Note: the PDK is modified. The flow below ran on IHP SG13G2 with a modified .lib file, in which the cells' delays, pin capacitances and power were randomly rescaled. The results are therefore not those of the original IHP SG13G2. The other PDK files (.lef, .gds, wire RC) are unchanged.

[config.mk]
export PLATFORM = ihp-sg13g2
export DESIGN_NAME = counter_arbiter_ctrl
export DESIGN_NICKNAME = d
export VERILOG_FILES = /design/src/rtl/counter_arbiter_pkg.sv /design/src/rtl/ud_step_core.sv /design/src/rtl/counter_arbiter_ctrl.sv
export SDC_FILE = /design/constraint.sdc
export NUM_CORES = 1
export LEC_CHECK = 0
export ABC_AREA = 1
export BUFFER_PORTS_ARGS = -buffer_cell sg13g2_buf_2
export CORE_AREA = 35 35 98 101
export CTS_BUF_LIST = sg13g2_buf_8
export DETAILED_ROUTE_END_ITERATION = 7
export DIE_AREA = 0 0 133 136
export LIB_FILES = /design/modified/sg13g2_stdcell_typ_1p20V_25C.lib
export SYNTH_ARGS = -nofsm -noshare
export SYNTH_HDL_FRONTEND = slang
export SYNTH_SLANG_ARGS = --single-unit
[constraint.sdc]
create_clock -name clk -period 1.8 [get_ports clk]
set_input_delay 0.36 -clock clk [delete_from_list [all_inputs] [get_ports clk]]
set_output_delay 0.36 -clock clk [all_outputs]
set_load 0.05 [all_outputs]
[src/rtl/counter_arbiter_pkg.sv]
// counter_arbiter_pkg: shared FSM state type and default counter geometry.
package counter_arbiter_pkg;

    typedef enum logic {IDLE, RUN} state_t;

    localparam int DEF_WIDTH = 4;
    localparam int DEF_LO    = 3;
    localparam int DEF_HI    = 15;

endpackage

[src/rtl/ud_step_core.sv]
// ud_step_core: next value of a LO..HI wrapping up/down counter.
// COUNTER_ARBITER_WRAP_EN adds the wrap flag output.
module ud_step_core
    import counter_arbiter_pkg::*;
#(
    parameter int WIDTH = DEF_WIDTH,
    parameter int LO    = DEF_LO,
    parameter int HI    = DEF_HI
) (
    input  logic [WIDTH-1:0] count,
    input  logic             dir,
    output logic [WIDTH-1:0] next
`ifdef COUNTER_ARBITER_WRAP_EN
    ,
    output logic             wrap
`endif
);

    localparam logic [WIDTH-1:0] LO_V = WIDTH'(LO);
    localparam logic [WIDTH-1:0] HI_V = WIDTH'(HI);

    logic at_edge;

    always_comb begin
        at_edge = dir ? count == HI_V : count == LO_V;
        next    = at_edge ? (dir ? LO_V : HI_V) : (dir ? count + WIDTH'(1) : count - WIDTH'(1));
`ifdef COUNTER_ARBITER_WRAP_EN
        wrap    = at_edge;
`endif
    end

endmodule

[src/rtl/counter_arbiter_ctrl.sv]
// counter_arbiter_ctrl: round-robin two-requester burst controller for a LO..HI wrapping counter.
// Define COUNTER_ARBITER_WRAP_EN to add the registered wrap pulse output.
module counter_arbiter_ctrl
    import counter_arbiter_pkg::*;
#(
    parameter int WIDTH = DEF_WIDTH,
    parameter int LO    = DEF_LO,
    parameter int HI    = DEF_HI
) (
    input  logic            clk,
    input  logic            rst,
    input  logic [1:0]      req,
    input  logic [1:0]      dir,
    input  logic [1:0][2:0] len,
    output logic [1:0]      ack,
    output logic            done,
    output logic            busy,
    output logic [WIDTH-1:0] count
`ifdef COUNTER_ARBITER_WRAP_EN
    ,
    output logic            wrap
`endif
);

    state_t           state_q, state_d;
    logic             last_q, dir_q, grant, win, step, step_dir;
    logic [2:0]       rem_q, glen;
    logic [WIDTH-1:0] next_count;
`ifdef COUNTER_ARBITER_WRAP_EN
    logic             step_wrap;
`endif

    ud_step_core #(.WIDTH(WIDTH), .LO(LO), .HI(HI)) u_step (
        .count (count),
        .dir   (step_dir),
        .next  (next_count)
`ifdef COUNTER_ARBITER_WRAP_EN
        ,
        .wrap  (step_wrap)
`endif
    );

    // The first step lands on the grant edge; RUN then holds len cycles, the last showing the final value.
    always_comb begin
        busy     = state_q == RUN;
        grant    = !rst && state_q == IDLE && |req;
        win      = &req ? ~last_q : req[1];
        glen     = len[win];
        ack      = grant ? (win ? 2'b10 : 2'b01) : 2'b00;
        step     = grant ? glen != 3'd0 : busy && rem_q > 3'd1;
        step_dir = grant ? dir[win] : dir_q;
        done     = grant ? glen == 3'd0 : busy && rem_q == 3'd1;
        state_d  = (grant && glen != 3'd0) ? RUN : (busy && rem_q == 3'd1) ? IDLE : state_q;
    end

    always_ff @(posedge clk or posedge rst) begin
        if (rst) begin
            state_q <= IDLE;
            count   <= WIDTH'(LO);
            last_q  <= 1'b1;
            dir_q   <= 1'b0;
            rem_q   <= 3'd0;
`ifdef COUNTER_ARBITER_WRAP_EN
            wrap    <= 1'b0;
`endif
        end else begin
            state_q <= state_d;
            if (grant) begin
                last_q <= win;
                dir_q  <= dir[win];
                rem_q  <= glen;
            end else if (busy) begin
                rem_q  <= rem_q - 3'd1;
            end
            if (step)
                count <= next_count;
`ifdef COUNTER_ARBITER_WRAP_EN
            wrap    <= step && step_wrap;
`endif
        end
    end

endmodule

[ihp-sg13g2_excerpts/config.mk]
# From ihp-sg13g2/config.mk (excerpt)
# A value set with ?= is a default, which the design's own settings replace.
export DONT_USE_CELLS += \
sg13g2_lgcp_1 \
sg13g2_sighold \
sg13g2_slgcp_1 \
sg13g2_dfrbp_2
export IO_PLACER_V ?= Metal2
export IO_PLACER_H ?= Metal3
export MIN_ROUTING_LAYER    ?= Metal2
export MAX_ROUTING_LAYER    ?= Metal5
[ihp-sg13g2_excerpts/tech.lef]
# From ihp-sg13g2/lef/sg13g2_tech.lef (excerpt)
LAYER Metal2
  TYPE ROUTING ;
  DIRECTION VERTICAL ;
  PITCH 0.48 ;
  WIDTH 0.20 ;
END Metal2
LAYER Metal3
  TYPE ROUTING ;
  DIRECTION HORIZONTAL ;
  PITCH 0.42 ;
  WIDTH 0.20 ;
END Metal3
LAYER Metal4
  TYPE ROUTING ;
  DIRECTION VERTICAL ;
  PITCH 0.48 ;
  WIDTH 0.20 ;
END Metal4
LAYER Metal5
  TYPE ROUTING ;
  DIRECTION HORIZONTAL ;
  PITCH 0.42 ;
  WIDTH 0.20 ;
END Metal5
# From ihp-sg13g2/lef/sg13g2_stdcell.lef (excerpt)
SITE CoreSite
  CLASS CORE ;
  SIZE 0.48 BY 3.78 ;
END CoreSite
[ihp-sg13g2_excerpts/setRC.tcl]
# From ihp-sg13g2/setRC.tcl (excerpt)
# Resistance in kohm and capacitance in pF, per um of wire. Final timing uses extracted values instead.
set_layer_rc -layer Metal2 -resistance 2.53519E-03 -capacitance 1.69121E-04
set_layer_rc -layer Metal3 -resistance 1.54329E-03 -capacitance 1.82832E-04
set_layer_rc -layer Metal4 -resistance 6.31424E-04 -capacitance 1.66454E-04
set_layer_rc -layer Metal5 -resistance 6.84051E-04 -capacitance 8.57431E-05
set_wire_rc -signal -resistance 2.07259E-03 -capacitance 1.73072E-04
set_wire_rc -clock -resistance 2.48603E-03 -capacitance 1.44812E-04
[ihp-sg13g2_excerpts/modified/cells.lib]
/* modified .lib: these are not the original PDK's values */
/* Excerpt of the modified library that the flow read. Cells: for some kinds of gate, the type with
   the most instances after synthesis of run 1. Some cells of the worst setup path after layout of
   run 1 are included. Some of that path's arcs have their delay table, with only the index points
   near the path's slews and loads. Where several tables fit an arc's edges, the slowest sets its
   delay; tables that set no delay on this path are left out. Further tables are examples, with
   their first few index points only. Other cells, attributes and tables are omitted. */
/* /design/modified/sg13g2_stdcell_typ_1p20V_25C.lib (modified) */
library (sg13g2_stdcell_typ_1p20V_25C) {
  delay_model : table_lookup;
  capacitive_load_unit (1,pf);
  leakage_power_unit : "1pW";
  time_unit : "1ns";
  voltage_unit : "1V";
  input_threshold_pct_fall : 50;
  input_threshold_pct_rise : 50;
  nom_voltage : 1.2;
  output_threshold_pct_fall : 50;
  output_threshold_pct_rise : 50;
  slew_lower_threshold_pct_fall : 20;
  slew_lower_threshold_pct_rise : 20;
  slew_upper_threshold_pct_fall : 80;
  slew_upper_threshold_pct_rise : 80;
  power_lut_template (POWER_7x7ds1) {
    variable_1 : input_transition_time;
    variable_2 : total_output_net_capacitance;
  }
  lu_table_template (TIMING_DELAY_7x7ds1) {
    variable_1 : input_net_transition;
    variable_2 : total_output_net_capacitance;
  }
  power_lut_template (passive_POWER_7x1ds1) {
    variable_1 : input_transition_time;
  }
  cell (sg13g2_a21oi_1) {
    area : 9.072;
    cell_leakage_power : 81.2787;
    pin (Y) {
      direction : "output";
      function : "!((A1*A2)+B1)";
      timing () {
        related_pin : "A1";
        timing_sense : negative_unate;
        timing_type : combinational;
        cell_rise (TIMING_DELAY_7x7ds1) {
          index_1 ("0.0186, 0.0966");
          index_2 ("0.001, 0.0234");
          values ( \
            "0.050663, 0.192999", \
            "0.0784596, 0.228055" \
          );
        }
      }
    }
    pin (A1) {
      direction : "input";
      capacitance : 0.00397837;
    }
    pin (A2) {
      direction : "input";
      capacitance : 0.00402533;
    }
    pin (B1) {
      direction : "input";
      capacitance : 0.00379934;
    }
  }
  cell (sg13g2_buf_2) {
    area : 9.072;
    pin (X) {
      direction : "output";
      function : "A";
      timing () {
        related_pin : "A";
        timing_sense : positive_unate;
        timing_type : combinational;
        cell_rise (TIMING_DELAY_7x7ds1) {
          index_1 ("0.0186, 0.0966");
          index_2 ("0.001, 0.0468");
          values ( \
            "0.0684033, 0.153966", \
            "0.11408, 0.200962" \
          );
        }
      }
    }
    pin (A) {
      direction : "input";
      capacitance : 0.0031693;
    }
  }
  cell (sg13g2_buf_4) {
    area : 14.5152;
    pin (X) {
      direction : "output";
      function : "A";
      timing () {
        related_pin : "A";
        timing_sense : positive_unate;
        timing_type : combinational;
        cell_rise (TIMING_DELAY_7x7ds1) {
          index_1 ("0.0186, 0.0966, 0.174");
          index_2 ("0.001, 0.0936, 0.156");
          values ( \
            "0.0864525, 0.178696, 0.232403", \
            "0.137326, 0.231012, 0.284439", \
            "0.173324, 0.270027, 0.323249" \
          );
        }
      }
    }
    pin (A) {
      direction : "input";
      capacitance : 0.0044796;
    }
  }
  cell (sg13g2_dfrbpq_1) {
    area : 48.9888;
    cell_leakage_power : 505.411;
    pin (Q) {
      direction : "output";
      function : "IQ";
    }
    pin (CLK) {
      direction : "input";
      capacitance : 0.0034621;
      internal_power () {
        rise_power (passive_POWER_7x1ds1) {
          index_1 ("0.0186, 0.0966");
          values ( \
            "0.00983165, 0.00948784" \
          );
        }
      }
    }
    pin (D) {
      direction : "input";
      capacitance : 0.00177452;
    }
    pin (RESET_B) {
      direction : "input";
      capacitance : 0.00635832;
    }
    ff (IQ,IQN) {
      clear : "RESET_B'";
      clocked_on : "CLK";
      next_state : "D";
    }
  }
  cell (sg13g2_dfrbpq_2) {
    area : 50.8032;
    pin (Q) {
      direction : "output";
      function : "IQ";
      timing () {
        related_pin : "CLK";
        timing_sense : non_unate;
        timing_type : rising_edge;
        cell_fall (TIMING_DELAY_7x7ds1) {
          index_1 ("0.0186, 0.0966, 0.174");
          index_2 ("0.001, 0.0468");
          values ( \
            "0.313576, 0.430838", \
            "0.384221, 0.501347", \
            "0.431813, 0.54893" \
          );
        }
      }
    }
    pin (CLK) {
      direction : "input";
      capacitance : 0.00347382;
    }
    pin (D) {
      direction : "input";
      capacitance : 0.0017791;
    }
    pin (RESET_B) {
      direction : "input";
      capacitance : 0.0064134;
    }
    ff (IQ,IQN) {
      clear : "RESET_B'";
      clocked_on : "CLK";
      next_state : "D";
    }
  }
  cell (sg13g2_inv_1) {
    area : 5.4432;
    cell_leakage_power : 47.2524;
    pin (Y) {
      direction : "output";
      function : "!(A)";
    }
    pin (A) {
      direction : "input";
      capacitance : 0.00372769;
    }
  }
  cell (sg13g2_inv_2) {
    area : 7.2576;
    pin (Y) {
      direction : "output";
      function : "!(A)";
      timing () {
        related_pin : "A";
        timing_sense : negative_unate;
        timing_type : combinational;
        cell_rise (TIMING_DELAY_7x7ds1) {
          index_1 ("0.0186, 0.0966, 0.174");
          index_2 ("0.001, 0.0468");
          values ( \
            "0.0320084, 0.150901", \
            "0.0602577, 0.226822", \
            "0.0739744, 0.286588" \
          );
        }
      }
    }
    pin (A) {
      direction : "input";
      capacitance : 0.00737734;
    }
  }
  cell (sg13g2_nand2_1) {
    area : 7.2576;
    cell_leakage_power : 60.9342;
    pin (Y) {
      direction : "output";
      function : "!(A*B)";
      internal_power () {
        related_pin : "B";
        rise_power (POWER_7x7ds1) {
          index_1 ("0.0186, 0.0966");
          index_2 ("0.001, 0.0234, 0.039");
          values ( \
            "0.00161125, 0.00173311, 0.00171273", \
            "0.00148524, 0.00162067, 0.00162496" \
          );
        }
      }
    }
    pin (A) {
      direction : "input";
      capacitance : 0.00303023;
    }
    pin (B) {
      direction : "input";
      capacitance : 0.00312703;
    }
  }
  cell (sg13g2_nand2_2) {
    area : 10.8864;
    pin (Y) {
      direction : "output";
      function : "!(A*B)";
      timing () {
        related_pin : "A";
        timing_sense : negative_unate;
        timing_type : combinational;
        cell_fall (TIMING_DELAY_7x7ds1) {
          index_1 ("0.0186, 0.0966");
          index_2 ("0.001, 0.0468");
          values ( \
            "0.0308125, 0.142621", \
            "0.0540173, 0.188572" \
          );
        }
      }
    }
    pin (A) {
      direction : "input";
      capacitance : 0.0058712;
    }
    pin (B) {
      direction : "input";
      capacitance : 0.00599879;
    }
  }
  cell (sg13g2_nand3_1) {
    area : 9.072;
    pin (Y) {
      direction : "output";
      function : "!(A*B*C)";
      timing () {
        related_pin : "B";
        timing_sense : negative_unate;
        timing_type : combinational;
        cell_fall (TIMING_DELAY_7x7ds1) {
          index_1 ("0.0966, 0.174, 0.3294, 0.6408");
          index_2 ("0.001, 0.0234, 0.039");
          values ( \
            "0.088024, 0.247602, 0.351354", \
            "0.107045, 0.282618, 0.388181", \
            "0.132692, 0.342465, 0.456224", \
            "0.168229, 0.439215, 0.571212" \
          );
        }
      }
    }
    pin (A) {
      direction : "input";
      capacitance : 0.00302376;
    }
    pin (B) {
      direction : "input";
      capacitance : 0.00315996;
    }
    pin (C) {
      direction : "input";
      capacitance : 0.00312813;
    }
  }
  cell (sg13g2_nor2_1) {
    area : 7.2576;
    cell_leakage_power : 87.8989;
    pin (Y) {
      direction : "output";
      function : "!(A+B)";
      timing () {
        related_pin : "A";
        timing_sense : negative_unate;
        timing_type : combinational;
        cell_rise (TIMING_DELAY_7x7ds1) {
          index_1 ("0.0186, 0.0966, 0.174");
          index_2 ("0.001, 0.0234, 0.039");
          values ( \
            "0.0734088, 0.302605, 0.459718", \
            "0.114819, 0.35707, 0.514712", \
            "0.137319, 0.404593, 0.564245" \
          );
        }
      }
    }
    pin (A) {
      direction : "input";
      capacitance : 0.00340556;
    }
    pin (B) {
      direction : "input";
      capacitance : 0.00326935;
    }
  }
  cell (sg13g2_o21ai_1) {
    area : 9.072;
    cell_leakage_power : 92.4472;
    pin (Y) {
      direction : "output";
      function : "!((A1+A2)*B1)";
      timing () {
        related_pin : "B1";
        timing_sense : negative_unate;
        timing_type : combinational;
        when : "(!A1 * A2)";
        cell_rise (TIMING_DELAY_7x7ds1) {
          index_1 ("0.0186, 0.0966");
          index_2 ("0.001, 0.0234");
          values ( \
            "0.0364337, 0.14437", \
            "0.0694889, 0.204686" \
          );
        }
      }
      internal_power () {
        related_pin : "B1";
        rise_power (POWER_7x7ds1) {
          index_1 ("0.0186, 0.0966, 0.174");
          index_2 ("0.001, 0.0234");
          values ( \
            "0.00157079, 0.00204713", \
            "0.00142854, 0.00182821", \
            "0.00156606, 0.00169404" \
          );
        }
      }
    }
    pin (A1) {
      direction : "input";
      capacitance : 0.00296696;
    }
    pin (A2) {
      direction : "input";
      capacitance : 0.00293973;
    }
    pin (B1) {
      direction : "input";
      capacitance : 0.00282447;
    }
  }
  cell (sg13g2_xnor2_1) {
    area : 14.5152;
    cell_leakage_power : 132.442;
    pin (Y) {
      direction : "output";
      function : "!(A^B)";
      timing () {
        related_pin : "A";
        timing_sense : non_unate;
        timing_type : combinational;
        cell_rise (TIMING_DELAY_7x7ds1) {
          index_1 ("0.0186, 0.0966");
          index_2 ("0.001, 0.0234");
          values ( \
            "0.0777864, 0.266573", \
            "0.117171, 0.312574" \
          );
        }
      }
    }
    pin (A) {
      direction : "input";
      capacitance : 0.00663371;
    }
    pin (B) {
      direction : "input";
      capacitance : 0.00600421;
    }
  }
}
(results with the modified .lib)
=== Word level (Yosys, flattened, before mapping) ===
Cells that the tools add are included.

* Flip-flop bits (word level): 10
* Input port bits: 12

* Add/sub/neg operators: 3
* Order comparisons: 2
* Equality and inequality tests: 3
* Multiplexer cells: 18
* Bitwise gates (word level): 2
* Reductions and logical operators: 12

{| class="wikitable"
|+ Operator list
! kind !! count
|-
| two-way mux 3 bit || 4
|-
| two-way mux 4 bit || 3
|-
| two-way mux 1 bit || 9
|-
| logical AND 1 bit || 5
|-
| adder 4 x 1 -> 4 bit, second input constant || 1
|-
| == test 4 x 2 -> 1 bit, second input constant || 1
|-
| == test 4 bit, second input constant || 1
|-
| two-way mux 2 bit || 2
|-
| nonzero test 2 bit || 2
|-
| subtractor 4 x 1 -> 4 bit, second input constant || 1
|-
| == test 3 x 1 -> 1 bit, second input constant || 1
|-
| greater-than comparator 3 x 1 -> 1 bit, second input constant || 1
|-
| logical NOT 3 bit || 1
|-
| nonzero test 3 bit || 1
|-
| subtractor 3 x 1 -> 3 bit, second input constant || 1
|-
| less-than comparator 1 x 2 -> 1 bit, second input constant || 1
|-
| NOT 1 bit || 2
|-
| AND reduction 2 bit || 1
|-
| OR reduction 2 bit || 1
|-
| logical NOT 1 bit || 1
|}

=== Depth between registers and ports, before layout ===
Gate-level depths: netlist of run 1.

* Word-level depth: 7
* Mapped depth: 13
* Gate-level depth less buffers: 13

=== Cells and area by module ===
Synthesis of run 1 repeated with hierarchy kept, for this count alone.

* Cell total of the unflattened synthesis: 102
* Area, all modules: 1280.9 um2

{| class="wikitable"
|+ By module, submodules not included
! module !! instances !! cells an instance !! area an instance (um2)
|-
| counter_arbiter_ctrl || 1 || 76 || 1055.9
|-
| ud_step_core || 1 || 26 || 225.0
|}

=== Least setup slack after synthesis of run 1 ===
No wires, ideal clock.

* Path kind: register to register
* From: register state_q (netlist: busy)
* To: register count[0]
* Setup time: 0.285 ns
* Arrival: 1.894 ns
* Setup slack: -0.379 ns
* Cell stages (with the launch flop): 11
* Period minus slack after synthesis: 2.179 ns
* Path through: dfrbpq_1 > nand2b_2 > inv_4 > nand2_2 > nand2_2 > nand3_1 > xnor2_1 > inv_2 > nand3_1 > nand3_1 > o21ai_1

* Word-level cells in the longest chain between the ends: 6
* Elaborated cells on any way between the ends: 9
* Those cells by class: mux: 5; bitwise: 1; reduce/logical: 3

{| class="wikitable"
|+ Ends and longest elaborated chain
! item !! RTL line !! source
|-
| from (decl) || counter_arbiter_ctrl.sv:25 || <nowiki>state_t state_q, state_d;</nowiki>
|-
| from (signal assigned) || counter_arbiter_ctrl.sv:67 || <nowiki>state_q <= state_d;</nowiki>
|-
| NOT 1 bit * || counter_arbiter_ctrl.sv:46 || <nowiki>grant = !rst && state_q == IDLE && |req;</nowiki>
|-
| logical AND 1 bit * (2 in series) || counter_arbiter_ctrl.sv:46 ||
|-
| two-way mux 1 bit * || counter_arbiter_ctrl.sv:51 || <nowiki>step_dir = grant ? dir[win] : dir_q;</nowiki>
|-
| named net step_dir || counter_arbiter_ctrl.sv:26 || <nowiki>logic last_q, dir_q, grant, win, step, step_dir;</nowiki>
|-
| two-way mux 4 bit or two-way mux 1 bit (tied branches) || ud_step_core.sv:26, ud_step_core.sv:25 ||
|-
| two-way mux 4 bit * || ud_step_core.sv:26 || <nowiki>next = at_edge ? (dir ? LO_V : HI_V) : (dir ? count + WIDTH'(1) : count - WIDTH'(1));</nowiki>
|-
| to (signal assigned) || counter_arbiter_ctrl.sv:59 || <nowiki>count <= WIDTH'(LO);</nowiki>
|-
| to (signal assigned) || counter_arbiter_ctrl.sv:76 || <nowiki>count <= next_count;</nowiki>
|-
| to (decl) || counter_arbiter_ctrl.sv:18 || <nowiki>output logic [WIDTH-1:0] count</nowiki>
|}

Mark *: on every way through the listed nets, which the timed path passes. The rest lies on a longest branch.
A chain may end at the register's enable or synchronous reset.

=== Final worst setup path of run 1 ===
* From: register last_q
* To: output done

* Word-level cells in the longest chain between the ends: 6

{| class="wikitable"
|+ Ends and longest elaborated chain
! item !! RTL line !! source
|-
| from (decl) || counter_arbiter_ctrl.sv:26 ||
|-
| from (signal assigned) || counter_arbiter_ctrl.sv:69 || <nowiki>last_q <= win;</nowiki>
|-
| NOT 1 bit || counter_arbiter_ctrl.sv:47 || <nowiki>win = &req ? ~last_q : req[1];</nowiki>
|-
| two-way mux 1 bit || counter_arbiter_ctrl.sv:47 ||
|-
| two-way mux 3 bit (implied by the code) (2 in series) || counter_arbiter_ctrl.sv:48 || <nowiki>glen = len[win];</nowiki>
|-
| logical NOT 3 bit || counter_arbiter_ctrl.sv:52 || <nowiki>done = grant ? glen == 3'd0 : busy && rem_q == 3'd1;</nowiki>
|-
| two-way mux 1 bit || counter_arbiter_ctrl.sv:52 ||
|-
| to (decl) || counter_arbiter_ctrl.sv:16 || <nowiki>output logic done,</nowiki>
|}

Every way passes these cells. The select of a mux whose other input is x is not followed.

=== Use of the excerpt's cells after synthesis of run 1 ===
{| class="wikitable"
|+ Instances and area
! cell !! count !! area of all instances (um2)
|-
| nand2_1 || 18 || 130.6
|-
| inv_1 || 17 || 92.5
|-
| o21ai_1 || 11 || 99.8
|-
| dfrbpq_1 || 10 || 489.9
|-
| nand3_1 || 9 || 81.6
|-
| a21oi_1 || 7 || 63.5
|-
| nor2_1 || 5 || 36.3
|-
| nand2_2 || 3 || 32.7
|-
| inv_2 || 3 || 21.8
|-
| xnor2_1 || 2 || 29.0
|-
| other types (9) || 13 || 148.7
|-
| total || 98 || 1226.5
|}

=== Slew, load and delay along the final worst setup path of run 1 ===
Extracted parasitics: loads include the wires, and delays are computed at the effective capacitance, not at the whole load.

* Path kind: register to output
* Clock arrival at the launching flip-flop: 0.1597 ns

{| class="wikitable"
|+ Arcs
! cell !! timing arc !! edge in and out !! input wire delay (ns) !! slew at the input (ns) !! fanout !! load (pF) !! arc delay (ns) !! output arrival (ns)
|-
| dfrbpq_2 || CLK -> Q || rise -> fall || 0.0000 || 0.0343 || 2 || 0.0122 || 0.3563 || 0.5160
|-
| inv_2 || A -> Y || fall -> rise || 0.0001 || 0.0601 || 2 || 0.0126 || 0.0835 || 0.5996
|-
| nand2_2 || A -> Y || rise -> fall || 0.0002 || 0.0694 || 1 || 0.0092 || 0.0686 || 0.6684
|-
| nand2_2 || A -> Y || fall -> rise || 0.0001 || 0.0517 || 7 || 0.0316 || 0.0879 || 0.7564
|-
| buf_2 || A -> X || rise -> rise || 0.0003 || 0.0856 || 2 || 0.0086 || 0.1220 || 0.8788
|-
| nand2b_1 || B -> Y || rise -> fall || 0.0001 || 0.0385 || 1 || 0.0088 || 0.0866 || 0.9654
|-
| o21ai_1 || B1 -> Y || fall -> rise || 0.0002 || 0.0712 || 2 || 0.0115 || 0.1179 || 1.0835
|-
| nand3_1 || B -> Y || rise -> fall || 0.0001 || 0.2104 || 2 || 0.0070 || 0.1620 || 1.2456
|-
| o21ai_1 || A1 -> Y || fall -> rise || 0.0001 || 0.1123 || 1 || 0.0069 || 0.1972 || 1.4429
|-
| buf_4 || A -> X || rise -> rise || 0.0001 || 0.1482 || 1 || 0.0535 || 0.2150 || 1.6579
|}

* Arrival: 1.6589 ns
* Data required time: 1.4400 ns
* Setup slack: -0.2189 ns

(results with the modified .lib)
==> results of run 1 <==
## cell families after synthesis
kind of cell	count (synthesis)
AOI/OAI and AO/OA	20
xor gates and xnor gates	3
buffers and inverters	22
DFF	10
and+or+nand+nor	43
## power by group through the flow
stage / Combinational (mW) / Clock, mW / Sequential (mW)
floorplan: 0.461 / 0 / 0.510
global placement: 0.688 / 0 / 0.460
detailed placement: 0.703 / 0 / 0.461
CTS: 0.738 / 0.160 / 0.464
global route: 0.887 / 0.169 / 0.470
finish: 0.798 / 0.157 / 0.462
## registers in the layout, summed over array words and instances, names as in the netlist
register,count
rem_q,3
busy,1
last_q,1
dir_q,1
count,4
## area by class of cell
type                       count  area share (%)
inverter                      22            8.61
multi-input combinational     66            35.6
clock buffer                   3            4.00
clock inverter                 1           0.307
sequential                    10            27.9
timing repair buffer          46            23.7
## worst min-delay path, cell delays in order
cell and delay (ns):
buf_2 0.07, o21ai_1 0.17, o21ai_1 0.08
## cells in the mapped netlist
library cell	count
nor2_1	5
dfrbpq_1	10
nand2b_2	1
a21o_1	1
inv_8	1
a21oi_1	7
xnor2_1	2
nand2b_1	4
nand4_1	2
xor2_1	1
nor3_1	1
inv_4	1
inv_2	3
inv_1	17
nand2_1	18
nand2_2	3
nand3_1	9
o21ai_1	11
a22oi_1	1
## path summary, 6_finish.rpt
path                         from  endpoint  slack, ns  cells past startpoint
setup / recovery           last_q      done      -0.22                      9
hold / removal             len[4]  rem_q[1]       0.59                      3
setup reg to reg           last_q  count[0]      -0.09                     13
hold reg to reg            last_q    last_q       0.63                      2
max in group asynchronous     rst  count[2]       0.58                      4
min in group asynchronous     rst    last_q       0.81                      3
## per-layer routing
layer / vias to the layer above / routed length [um] / track usage [%]
Metal4: 0 / 86 / 0
Metal3: 24 / 975 / 2.70
Metal5: - / 0 / 0
Metal2: 324 / 2060 / 7.35
Metal1: 423 / - / -
## what timing repair did
| action | 4_1_cts | 5_1_grt |
|---|---|---|
| setup buffers | 7 | 4 |
| pin swaps | 3 | 4 |
| setup endpoints to repair | 6 | 6 |
| gates resized for setup | 9 | 13 |
==> results.json, run 1 <==
{
  "cts.clk_slew.worst_paths_ns": 0.03,
  "timing.hold.ws_ns": 0.593,
  "critPathLaunchType": "flop",
  "fin_nets": 161,
  "synth_xor_area_share_pct": 3.55,
  "core_um2": 3800,
  "required_ns": 1.44,
  "skew_ns": 0.000536,
  "ys_seq_area_share_pct": 39.9,
  "violations": "setup timing",
  "power_frac_comb_pct": 56.3,
  "drc": 0,
  "rows": 16,
  "end_kind": "primary output",
  "drive_gt1_share_pct": 34.5,
  "status": "finished with violations",
  "slowest_stage": "dfrbpq_2",
  "drv_cap": 0,
  "power_density_nw_per_um2": 800,
  "p_int_mw": 0.791,
  "fin_tns_setup_ns": -0.506,
  "cts_sinks": 10,
  "p_sw_mw": 0.626,
  "path_class": "reg -> out",
  "syn_area_per_cell_um2": 12.5,
  "rsz0062_at_grt": "true",
  "clockPowerShare_pct": 11.1,
  "insertion_delay_ns": 0.16,
  "hold_buffers": 0,
  "layout_common_cells": "21 x buf_2, 21 x buf_1, 15 x inv_1, 12 x nand2_1, 11 x o21ai_1",
  "grt_pass1_vias": 720,
  "taps": 0,
  "hold_viol": 0,
  "num_vias": 771,
  "initial_core_util_pct": 32.3,
  "grt_overflow_total": 0,
  "timing.critical_path.buf_inv": 3,
  "drtIter0Drc": 43,
  "antenna_found_initial": 0,
  "syn_area_um2": 1230,
  "multi_input_area_um2": 630,
  "fillCellCount": 246,
  "seq_area_um2": 494,
  "ir_worst_vdd_mv": 7.31,
  "synth.mux.area_fraction_pct": 0,
  "utilization_pct": 46.6,
  "gp_congestion": 0.463,
  "drtAntennaViolNets": 0,
  "io_buffers": 19,
  "power_frac_seq_pct": 32.6,
  "synth_top_area_cell": "dfrbpq_1",
  "hpwl_mm": 2.55,
  "p_leak_nw": 104,
  "p_sw_share_pct": 44.2,
  "cp_max_fo": 7,
  "area_delta_synth_final_pct": 44.4,
  "pin_count": 20,
  "ys_ff_latch": 10,
  "synthCells": 98,
  "die-area_um2": 18100,
  "drv_fanout": 0,
  "grt_pass1_wl_mm": 4.71,
  "worstMarginPinSlew_ns": 0.287,
  "dp.cells": 135,
  "firstDrtPassIters": 4,
  "yosys_warnings": 1,
  "vias_per_cell": 5.21,
  "slowest_delay_ns": 0.36,
  "fin_crit_sh_pct": 112,
  "critPathTopFamily": "buffers and inverters",
  "slew_viol_final": 0,
  "diodes": 0,
  "synth.area.top_cells": "dfrbpq_1 40%, nand2_1 11%, o21ai_1 8.1%",
  "clock.fmax_mhz": 495,
  "syn_nets": 110,
  "worst_ep_arrival_time_ns": 1.66,
  "post-route-min-period_ns": 2.02,
  "cts_tree": "done",
  "pre_cts_ws_ns": -0.209,
  "grt_max_degree": 9,
  "synth.top_cell.area_share_pct": 39.9,
  "max-clock-path-buffers": 2,
  "worstPathCellList": "inv_2 > nand2_2 > nand2_2 > buf_2 > nand2b_1 > o21ai_1 > nand3_1 > o21ai_1 > buf_4",
  "maxSlewHeadroom_pct": 88.5,
  "drt-wirelength-per-cell_um": 21.1,
  "h-tree-depth": 1,
  "yosys.area_share.simple_pct": 29.6,
  "fin_cells": 148,
  "layout_setup_ws_ns": -0.219,
  "die_y_um": 136,
  "final_cell_area_um2": 1770,
  "setup_viol": 5,
  "clockRootBuffer": "buf_8",
  "synthDistinctLibCells": 19,
  "cts_buffers": 3,
  "synth_compound_area_share_pct": 15.2,
  "synth_comb_area_leader": "simple AND/OR/NAND/NOR gates",
  "fp.dieW_um": 133,
  "hold_class": "in -> reg",
  "finalPower_mw": 1.42,
  "wl_mm": 3.12,
  "grt_usage_pct": 2.37,
  "dpl_cell_area_um2": 1540
}
(Power assumes the default switching activity.)
==> inputs of run 2 (changes only) <==
--- a/config.mk
+++ b/config.mk
@@ -12,6 +12,7 @@
 export DETAILED_ROUTE_END_ITERATION = 7
 export DIE_AREA = 0 0 133 136
 export LIB_FILES = /design/modified/sg13g2_stdcell_typ_1p20V_25C.lib
+export REMOVE_ABC_BUFFERS = 1
 export SYNTH_ARGS = -nofsm -noshare
 export SYNTH_HDL_FRONTEND = slang
 export SYNTH_SLANG_ARGS = --single-unit
(results with the modified .lib)
==> run 2 against run 1 <==
  * The flow still finishes with violations (setup timing)
  * Design area rose by 10%
  * Worst hold slack improved by 0.014 ns
  * Via count rose by 8.0%
  * Clock power hardly changed
  * Setup slack improved by 0.091 ns
  * Flip-flop and latch count did not move
  * Maximum frequency rose by 4.7%
  * Sequential share of layout area decreased by 2.6 points
  * Global-route usage grew 0.24 points
  * Die area is the same
  * First-iteration DRC count rose by 2.3%
  * Highest routed layer unchanged
==> results.json, run 2 (same netlist as run 1, synthesis figures left out) <==
{
  "status": "finished with violations",
  "violations": "setup timing",
  "hold_viol": 0,
  "skew_ns": 0.000291,
  "area_delta_synth_final_pct": 59.5,
  "pre_cts_ws_ns": -0.219,
  "cts_tree": "done",
  "slew_viol_final": 0,
  "worstMarginPinSlew_ns": 0.359,
  "clockRootBuffer": "buf_8",
  "grt_usage_pct": 2.61,
  "hpwl_mm": 2.64,
  "drtAntennaViolNets": 0,
  "grt_pass1_vias": 801,
  "rsz0062_at_grt": "true",
  "top_register": "count",
  "critPathTopFamily": "buffers and inverters",
  "largest_register_ff_count": 4,
  "p_sw_mw": 0.685,
  "setup_viol": 6,
  "layout_common_cells": "40 x buf_1, 23 x buf_2, 16 x nand2_2, 13 x inv_1, 11 x o21ai_1",
  "maxSlewHeadroom_pct": 85.7,
  "wl_mm": 3.51,
  "grt_max_degree": 9,
  "p_sw_share_pct": 45.6,
  "power_frac_comb_pct": 58.7,
  "wl_metal4_um": 61,
  "gp_congestion": 0.486,
  "clock.fmax_mhz": 519,
  "hold_buffers": 0,
  "ir_worst_vdd_mv": 8.00,
  "dr.max_layer_used": "Metal4",
  "h-tree-depth": 1,
  "p_int_mw": 0.815,
  "cts_buffers": 3,
  "path_class": "reg -> out",
  "io_buffers": 19,
  "power_density_nw_per_um2": 767,
  "vias_per_cell": 4.96,
  "die_y_um": 136,
  "reg_top3": "count x4, rem_q x3",
  "grt_pass1_wl_mm": 5.16,
  "post-route-min-period_ns": 1.93,
  "drv_fanout": 0,
  "layout_setup_ws_ns": -0.128,
  "fillCellCount": 239,
  "utilization_pct": 51.4,
  "initial_core_util_pct": 32.3,
  "pin_count": 20,
  "worstPathCellList": "inv_2 > nand2_2 > nand2_2 > buf_1 > o21ai_1 > nand3_1 > o21ai_1 > buf_4",
  "drc": 0,
  "rows": 16,
  "drtIter0Drc": 44,
  "p_leak_nw": 97.3,
  "grt_overflow_total": 0,
  "insertion_delay_ns": 0.16,
  "drt-wirelength-per-cell_um": 20.9,
  "firstDrtPassIters": 4,
  "route.metal3.wl_mm": 1.22,
  "critPathLaunchType": "flop",
  "antenna_found_initial": 0,
  "num_vias": 833,
  "core_um2": 3800,
  "drv_cap": 0,
  "required_ns": 1.44,
  "slowest_stage": "dfrbpq_2",
  "clockPowerShare_pct": 10.3,
  "worst_ep_arrival_time_ns": 1.57,
  "slowest_delay_ns": 0.37,
  "fp.dieW_um": 133,
  "cts.clk_slew.worst_paths_ns": 0.03,
  "max-clock-path-buffers": 2,
  "end_kind": "primary output",
  "fin_crit_sh_pct": 107,
  "rrSetupSlack_ns": -0.09,
  "taps": 0,
  "cts_sinks": 10,
  "drive_gt1_share_pct": 37.5,
  "hold_class": "in -> reg",
  "wl_metal2_mm": 2.22,
  "diodes": 0,
  "die-area_um2": 18100,
  "fin_nets": 182,
  "final_common_cell": "buf_1",
  "cp_max_fo": 6,
  "power_frac_seq_pct": 31.0,
  "timing.critical_path.buf_inv": 3
}
## run 2: cell count changes in the layout (fill, tap and decap cells not counted), sizes merged
cell  before  now
buf       49   70
inv       23   22
## run 2: per-stage QoR
stage / instances / hold WS, ns / total power [mW] / setup TNS, ns / area (um^2)
global placement: 141 / 0.586 / 1.14 / -0.233 / 1570
floorplan: 98 / 0.497 / 0.954 / -2.25 / 1230
finish: 168 / 0.607 / 1.50 / -0.567 / 1960
global route: 168 / 0.627 / 1.60 / -1.50 / 1960
detailed placement: 141 / 0.632 / 1.17 / -0.684 / 1570
CTS: 159 / 0.613 / 1.39 / -0.590 / 1810
## run 2: worst reg2reg max path, stage by stage (launching register included)
cell	delay, ns
dfrbpq_2	0.37
inv_2	0.09
nand2_2	0.04
nand2_2	0.09
buf_2	0.12
nand2b_1	0.04
o21ai_1	0.09
buf_1	0.12
buf_2	0.09
buf_1	0.07
buf_1	0.08
buf_1	0.08
buf_1	0.08
buf_1	0.08
buf_1	0.08
o21ai_1	0.10
## run 2: final cells by class
class	count	area, um^2	area share [%]
clock buffer	3	70.8	3.62
inverter	22	151	7.70
multi-input combinational	66	666	34.0
sequential	10	494	25.2
timing repair buffer	67	575	29.4
## run 2: path summary, 6_finish.rpt
kind / startpoint / endpoint / cells past startpoint
max in group asynchronous: rst / count[1] / 4
min in group asynchronous: rst / last_q / 3
worst max-delay path: last_q / done / 8
worst min register to register: rem_q[0] / rem_q[0] / 3
worst min-delay path: len[3] / rem_q[0] / 3
worst max register to register: last_q / rem_q[2] / 15
## run 2: per-layer routing
metal / track usage, % / up-vias
Metal2: 7.40 / 356
Metal5: 0 / -
Metal3: 3.50 / 16
Metal4: 0 / 0
Metal1: - / 461
## run 2: what timing repair did
item,CTS,global route
endpoints found under the setup margin,6,7
endpoints found under the hold margin,0,0
cloned,0,0
gates resized for setup,17,19
setup buffers,15,12
pin swaps,5,13
## run 2: power by group through the flow
stage                     sequential, mW  clock, mW  combinational, mW
after floorplan                    0.507          0              0.447
after global placement             0.458          0              0.683
after detailed placement           0.461          0              0.711
after CTS                          0.466      0.156              0.768
after global routing               0.474      0.161              0.960
final                              0.465      0.154              0.881
==> inputs of run 3 (changes only) <==
--- a/config.mk
+++ b/config.mk
@@ -7,11 +7,14 @@
 export LEC_CHECK = 0
 export ABC_AREA = 1
 export BUFFER_PORTS_ARGS = -buffer_cell sg13g2_buf_2
-export CORE_AREA = 35 35 98 101
+export CELL_PAD_IN_SITES_DETAIL_PLACEMENT = 0
+export CELL_PAD_IN_SITES_GLOBAL_PLACEMENT = 2
+export CORE_MARGIN = 35
+export CORE_UTILIZATION = 29
 export CTS_BUF_LIST = sg13g2_buf_8
 export DETAILED_ROUTE_END_ITERATION = 7
-export DIE_AREA = 0 0 133 136
 export LIB_FILES = /design/modified/sg13g2_stdcell_typ_1p20V_25C.lib
+export PLACE_DENSITY_LB_ADDON = 0.1
 export REMOVE_ABC_BUFFERS = 1
 export SYNTH_ARGS = -nofsm -noshare
 export SYNTH_HDL_FRONTEND = slang
(results with the modified .lib)
==> run 3 against run 2 <==
  * The run still ends with setup timing unresolved
  * Worst hold slack gained 0.024 ns
  * Global-route usage down 0.35 points
  * Final cell count fell by 9.5%
  * Critical path depth increased by 1
  * Sequential share of layout area grew 2.0 points
  * Wire length shrank 14%
  * Clock power about the same
  * Non-clock buffer count shrank 16
  * Flip-flop and latch count unchanged
  * Largest cell class unchanged
  * Via count decreased by 12%
  * Clock-buffer cell count unchanged
  * Maximum frequency up 1.0%
==> results.json, run 3 (same netlist as run 1, synthesis figures left out) <==
{
  "wl_mm": 3.03,
  "timing.critical_path.buf_inv": 3,
  "largest_register_ff_count": 4,
  "p_leak_nw": 106,
  "pre_cts_ws_ns": -0.174,
  "dp.cells": 138,
  "die-area_um2": 18200,
  "initial_core_util_pct": 31.3,
  "cts_tree": "done",
  "hold_buffers": 0,
  "hold_viol": 0,
  "drv_cap": 0,
  "status": "finished with violations",
  "grt_overflow_total": 0,
  "slowest_stage": "dfrbpq_2",
  "vias_per_cell": 4.84,
  "drtAntennaViolNets": 0,
  "final_common_cell": "buf_1",
  "layout_setup_ws_ns": -0.109,
  "critPathTopFamily": "buffers and inverters",
  "clock.fmax_mhz": 524,
  "grt_pass1_wl_mm": 4.45,
  "io_buffers": 19,
  "maxSlewHeadroom_pct": 85.9,
  "fin_tns_setup_ns": -0.226,
  "clockPowerShare_pct": 10.7,
  "antenna_found_initial": 0,
  "critPathLaunchType": "flop",
  "drive_gt1_share_pct": 33.6,
  "fin_crit_sh_pct": 106,
  "drc": 0,
  "post-route-min-period_ns": 1.91,
  "grt_max_degree": 9,
  "path_class": "reg -> out",
  "hold_class": "reg -> reg",
  "drv_fanout": 0,
  "end_kind": "primary output",
  "worstPathCellList": "inv_2 > nand2_2 > nand2_2 > buf_1 > nand2b_1 > o21ai_1 > nand3_1 > o21ai_1 > buf_4",
  "grt_pass1_vias": 748,
  "taps": 0,
  "power_frac_seq_pct": 32.4,
  "power_density_nw_per_um2": 780,
  "max-clock-path-buffers": 2,
  "insertion_delay_ns": 0.16,
  "grt_usage_pct": 2.26,
  "gp_congestion": 0.488,
  "fin_cells": 152,
  "p_sw_share_pct": 44.5,
  "skew_ns": 0.00147,
  "ir_worst_vdd_mv": 14.6,
  "utilization_pct": 46.1,
  "die_y_um": 135,
  "cts_buffers": 3,
  "diodes": 0,
  "p_int_mw": 0.783,
  "cp_max_fo": 7,
  "clockRootBuffer": "buf_8",
  "reg_top3": "count x4, rem_q x3",
  "drtIter0Drc": 31,
  "rows": 16,
  "firstDrtPassIters": 3,
  "pin_count": 20,
  "hpwl_mm": 2.46,
  "area_delta_synth_final_pct": 47.3,
  "core_um2": 3920,
  "p_sw_mw": 0.627,
  "worst_ep_arrival_time_ns": 1.55,
  "worstMarginPinSlew_ns": 0.353,
  "cts_sinks": 10,
  "rsz0062_at_grt": "true",
  "slew_viol_final": 0,
  "slowest_delay_ns": 0.36,
  "num_vias": 735,
  "h-tree-depth": 1,
  "top_register": "count",
  "fin_nets": 166,
  "cts.clk_slew.worst_paths_ns": 0.03,
  "fp.dieW_um": 135,
  "setup_viol": 4,
  "violations": "setup timing",
  "fillCellCount": 263,
  "drt-wirelength-per-cell_um": 19.9,
  "power_frac_comb_pct": 56.9,
  "layout_common_cells": "29 x buf_1, 18 x buf_2, 15 x inv_1, 12 x nand2_2, 11 x o21ai_1",
  "required_ns": 1.44
}
run 3: changes by cell type in the layout (fill, tap and decap cells not counted), moves of 2 or more:
cell,before,now
buf_1,40,29
buf_2,23,18
nand2_1,5,9
nand2_2,16,12
inv_2,7,4
inv_1,13,15
run 3: final cells by class:
type | instances | area, um^2 | area share, %
clock buffer | 3 | 70.8 | 3.92
inverter | 22 | 151 | 8.33
multi-input combinational | 66 | 653 | 36.1
sequential | 10 | 492 | 27.2
timing repair buffer | 51 | 441 | 24.4
run 3: what timing repair did:
action / CTS / global route
resized for setup: 11 / 13
setup buffers: 9 / 5
pin swaps: 9 / 10
setup endpoints to repair: 5 / 6
run 3: final timing paths:
kind                             start  endpoint  slack (ns)  cells after the start
worst min-delay path            last_q    last_q        0.63                      2
worst max-delay path            last_q      done       -0.11                      9
worst min register to register  last_q    last_q        0.63                      2
min in group asynchronous          rst  count[1]        0.75                      3
worst max register to register  last_q  count[3]       -0.05                     13
max in group asynchronous          rst  rem_q[2]        0.53                      4
run 3: stage by stage:
step	instance area, um^2	hold WS, ns	total power, mW
6_report	1810	0.631	1.41
4_1_cts	1720	0.617	1.36
5_1_grt	1810	0.651	1.52
2_1_floorplan	1230	0.497	0.954
3_5_place_dp	1550	0.597	1.14
3_3_place_gp	1550	0.581	1.14
run 3: layer usage:
layer / global-route usage, % / routed length [um]
Metal3: 4.13 / 1340
Metal2: 4.99 / 1680
Metal4: 0 / 6
Metal5: 0 / 0
run 3: power by group through the flow:
stage	registers [mW]	logic (mW)	clock network, mW
after floorplan	0.507	0.447	0
after global placement	0.455	0.688	0
after detailed placement	0.456	0.687	0
after CTS	0.454	0.753	0.156
after global routing	0.463	0.892	0.161
final	0.456	0.802	0.151
run 3: worst register-to-register path, stage delays in order, from the launching register on:
cell	delay [ns]
dfrbpq_2	0.36
inv_2	0.08
nand2_2	0.06
nand2_2	0.08
buf_1	0.12
nand3_1	0.11
nand3_1	0.07
buf_4	0.14
xnor2_1	0.19
inv_2	0.12
buf_1	0.12
nand3_1	0.06
nand2_2	0.06
a21oi_1	0.07
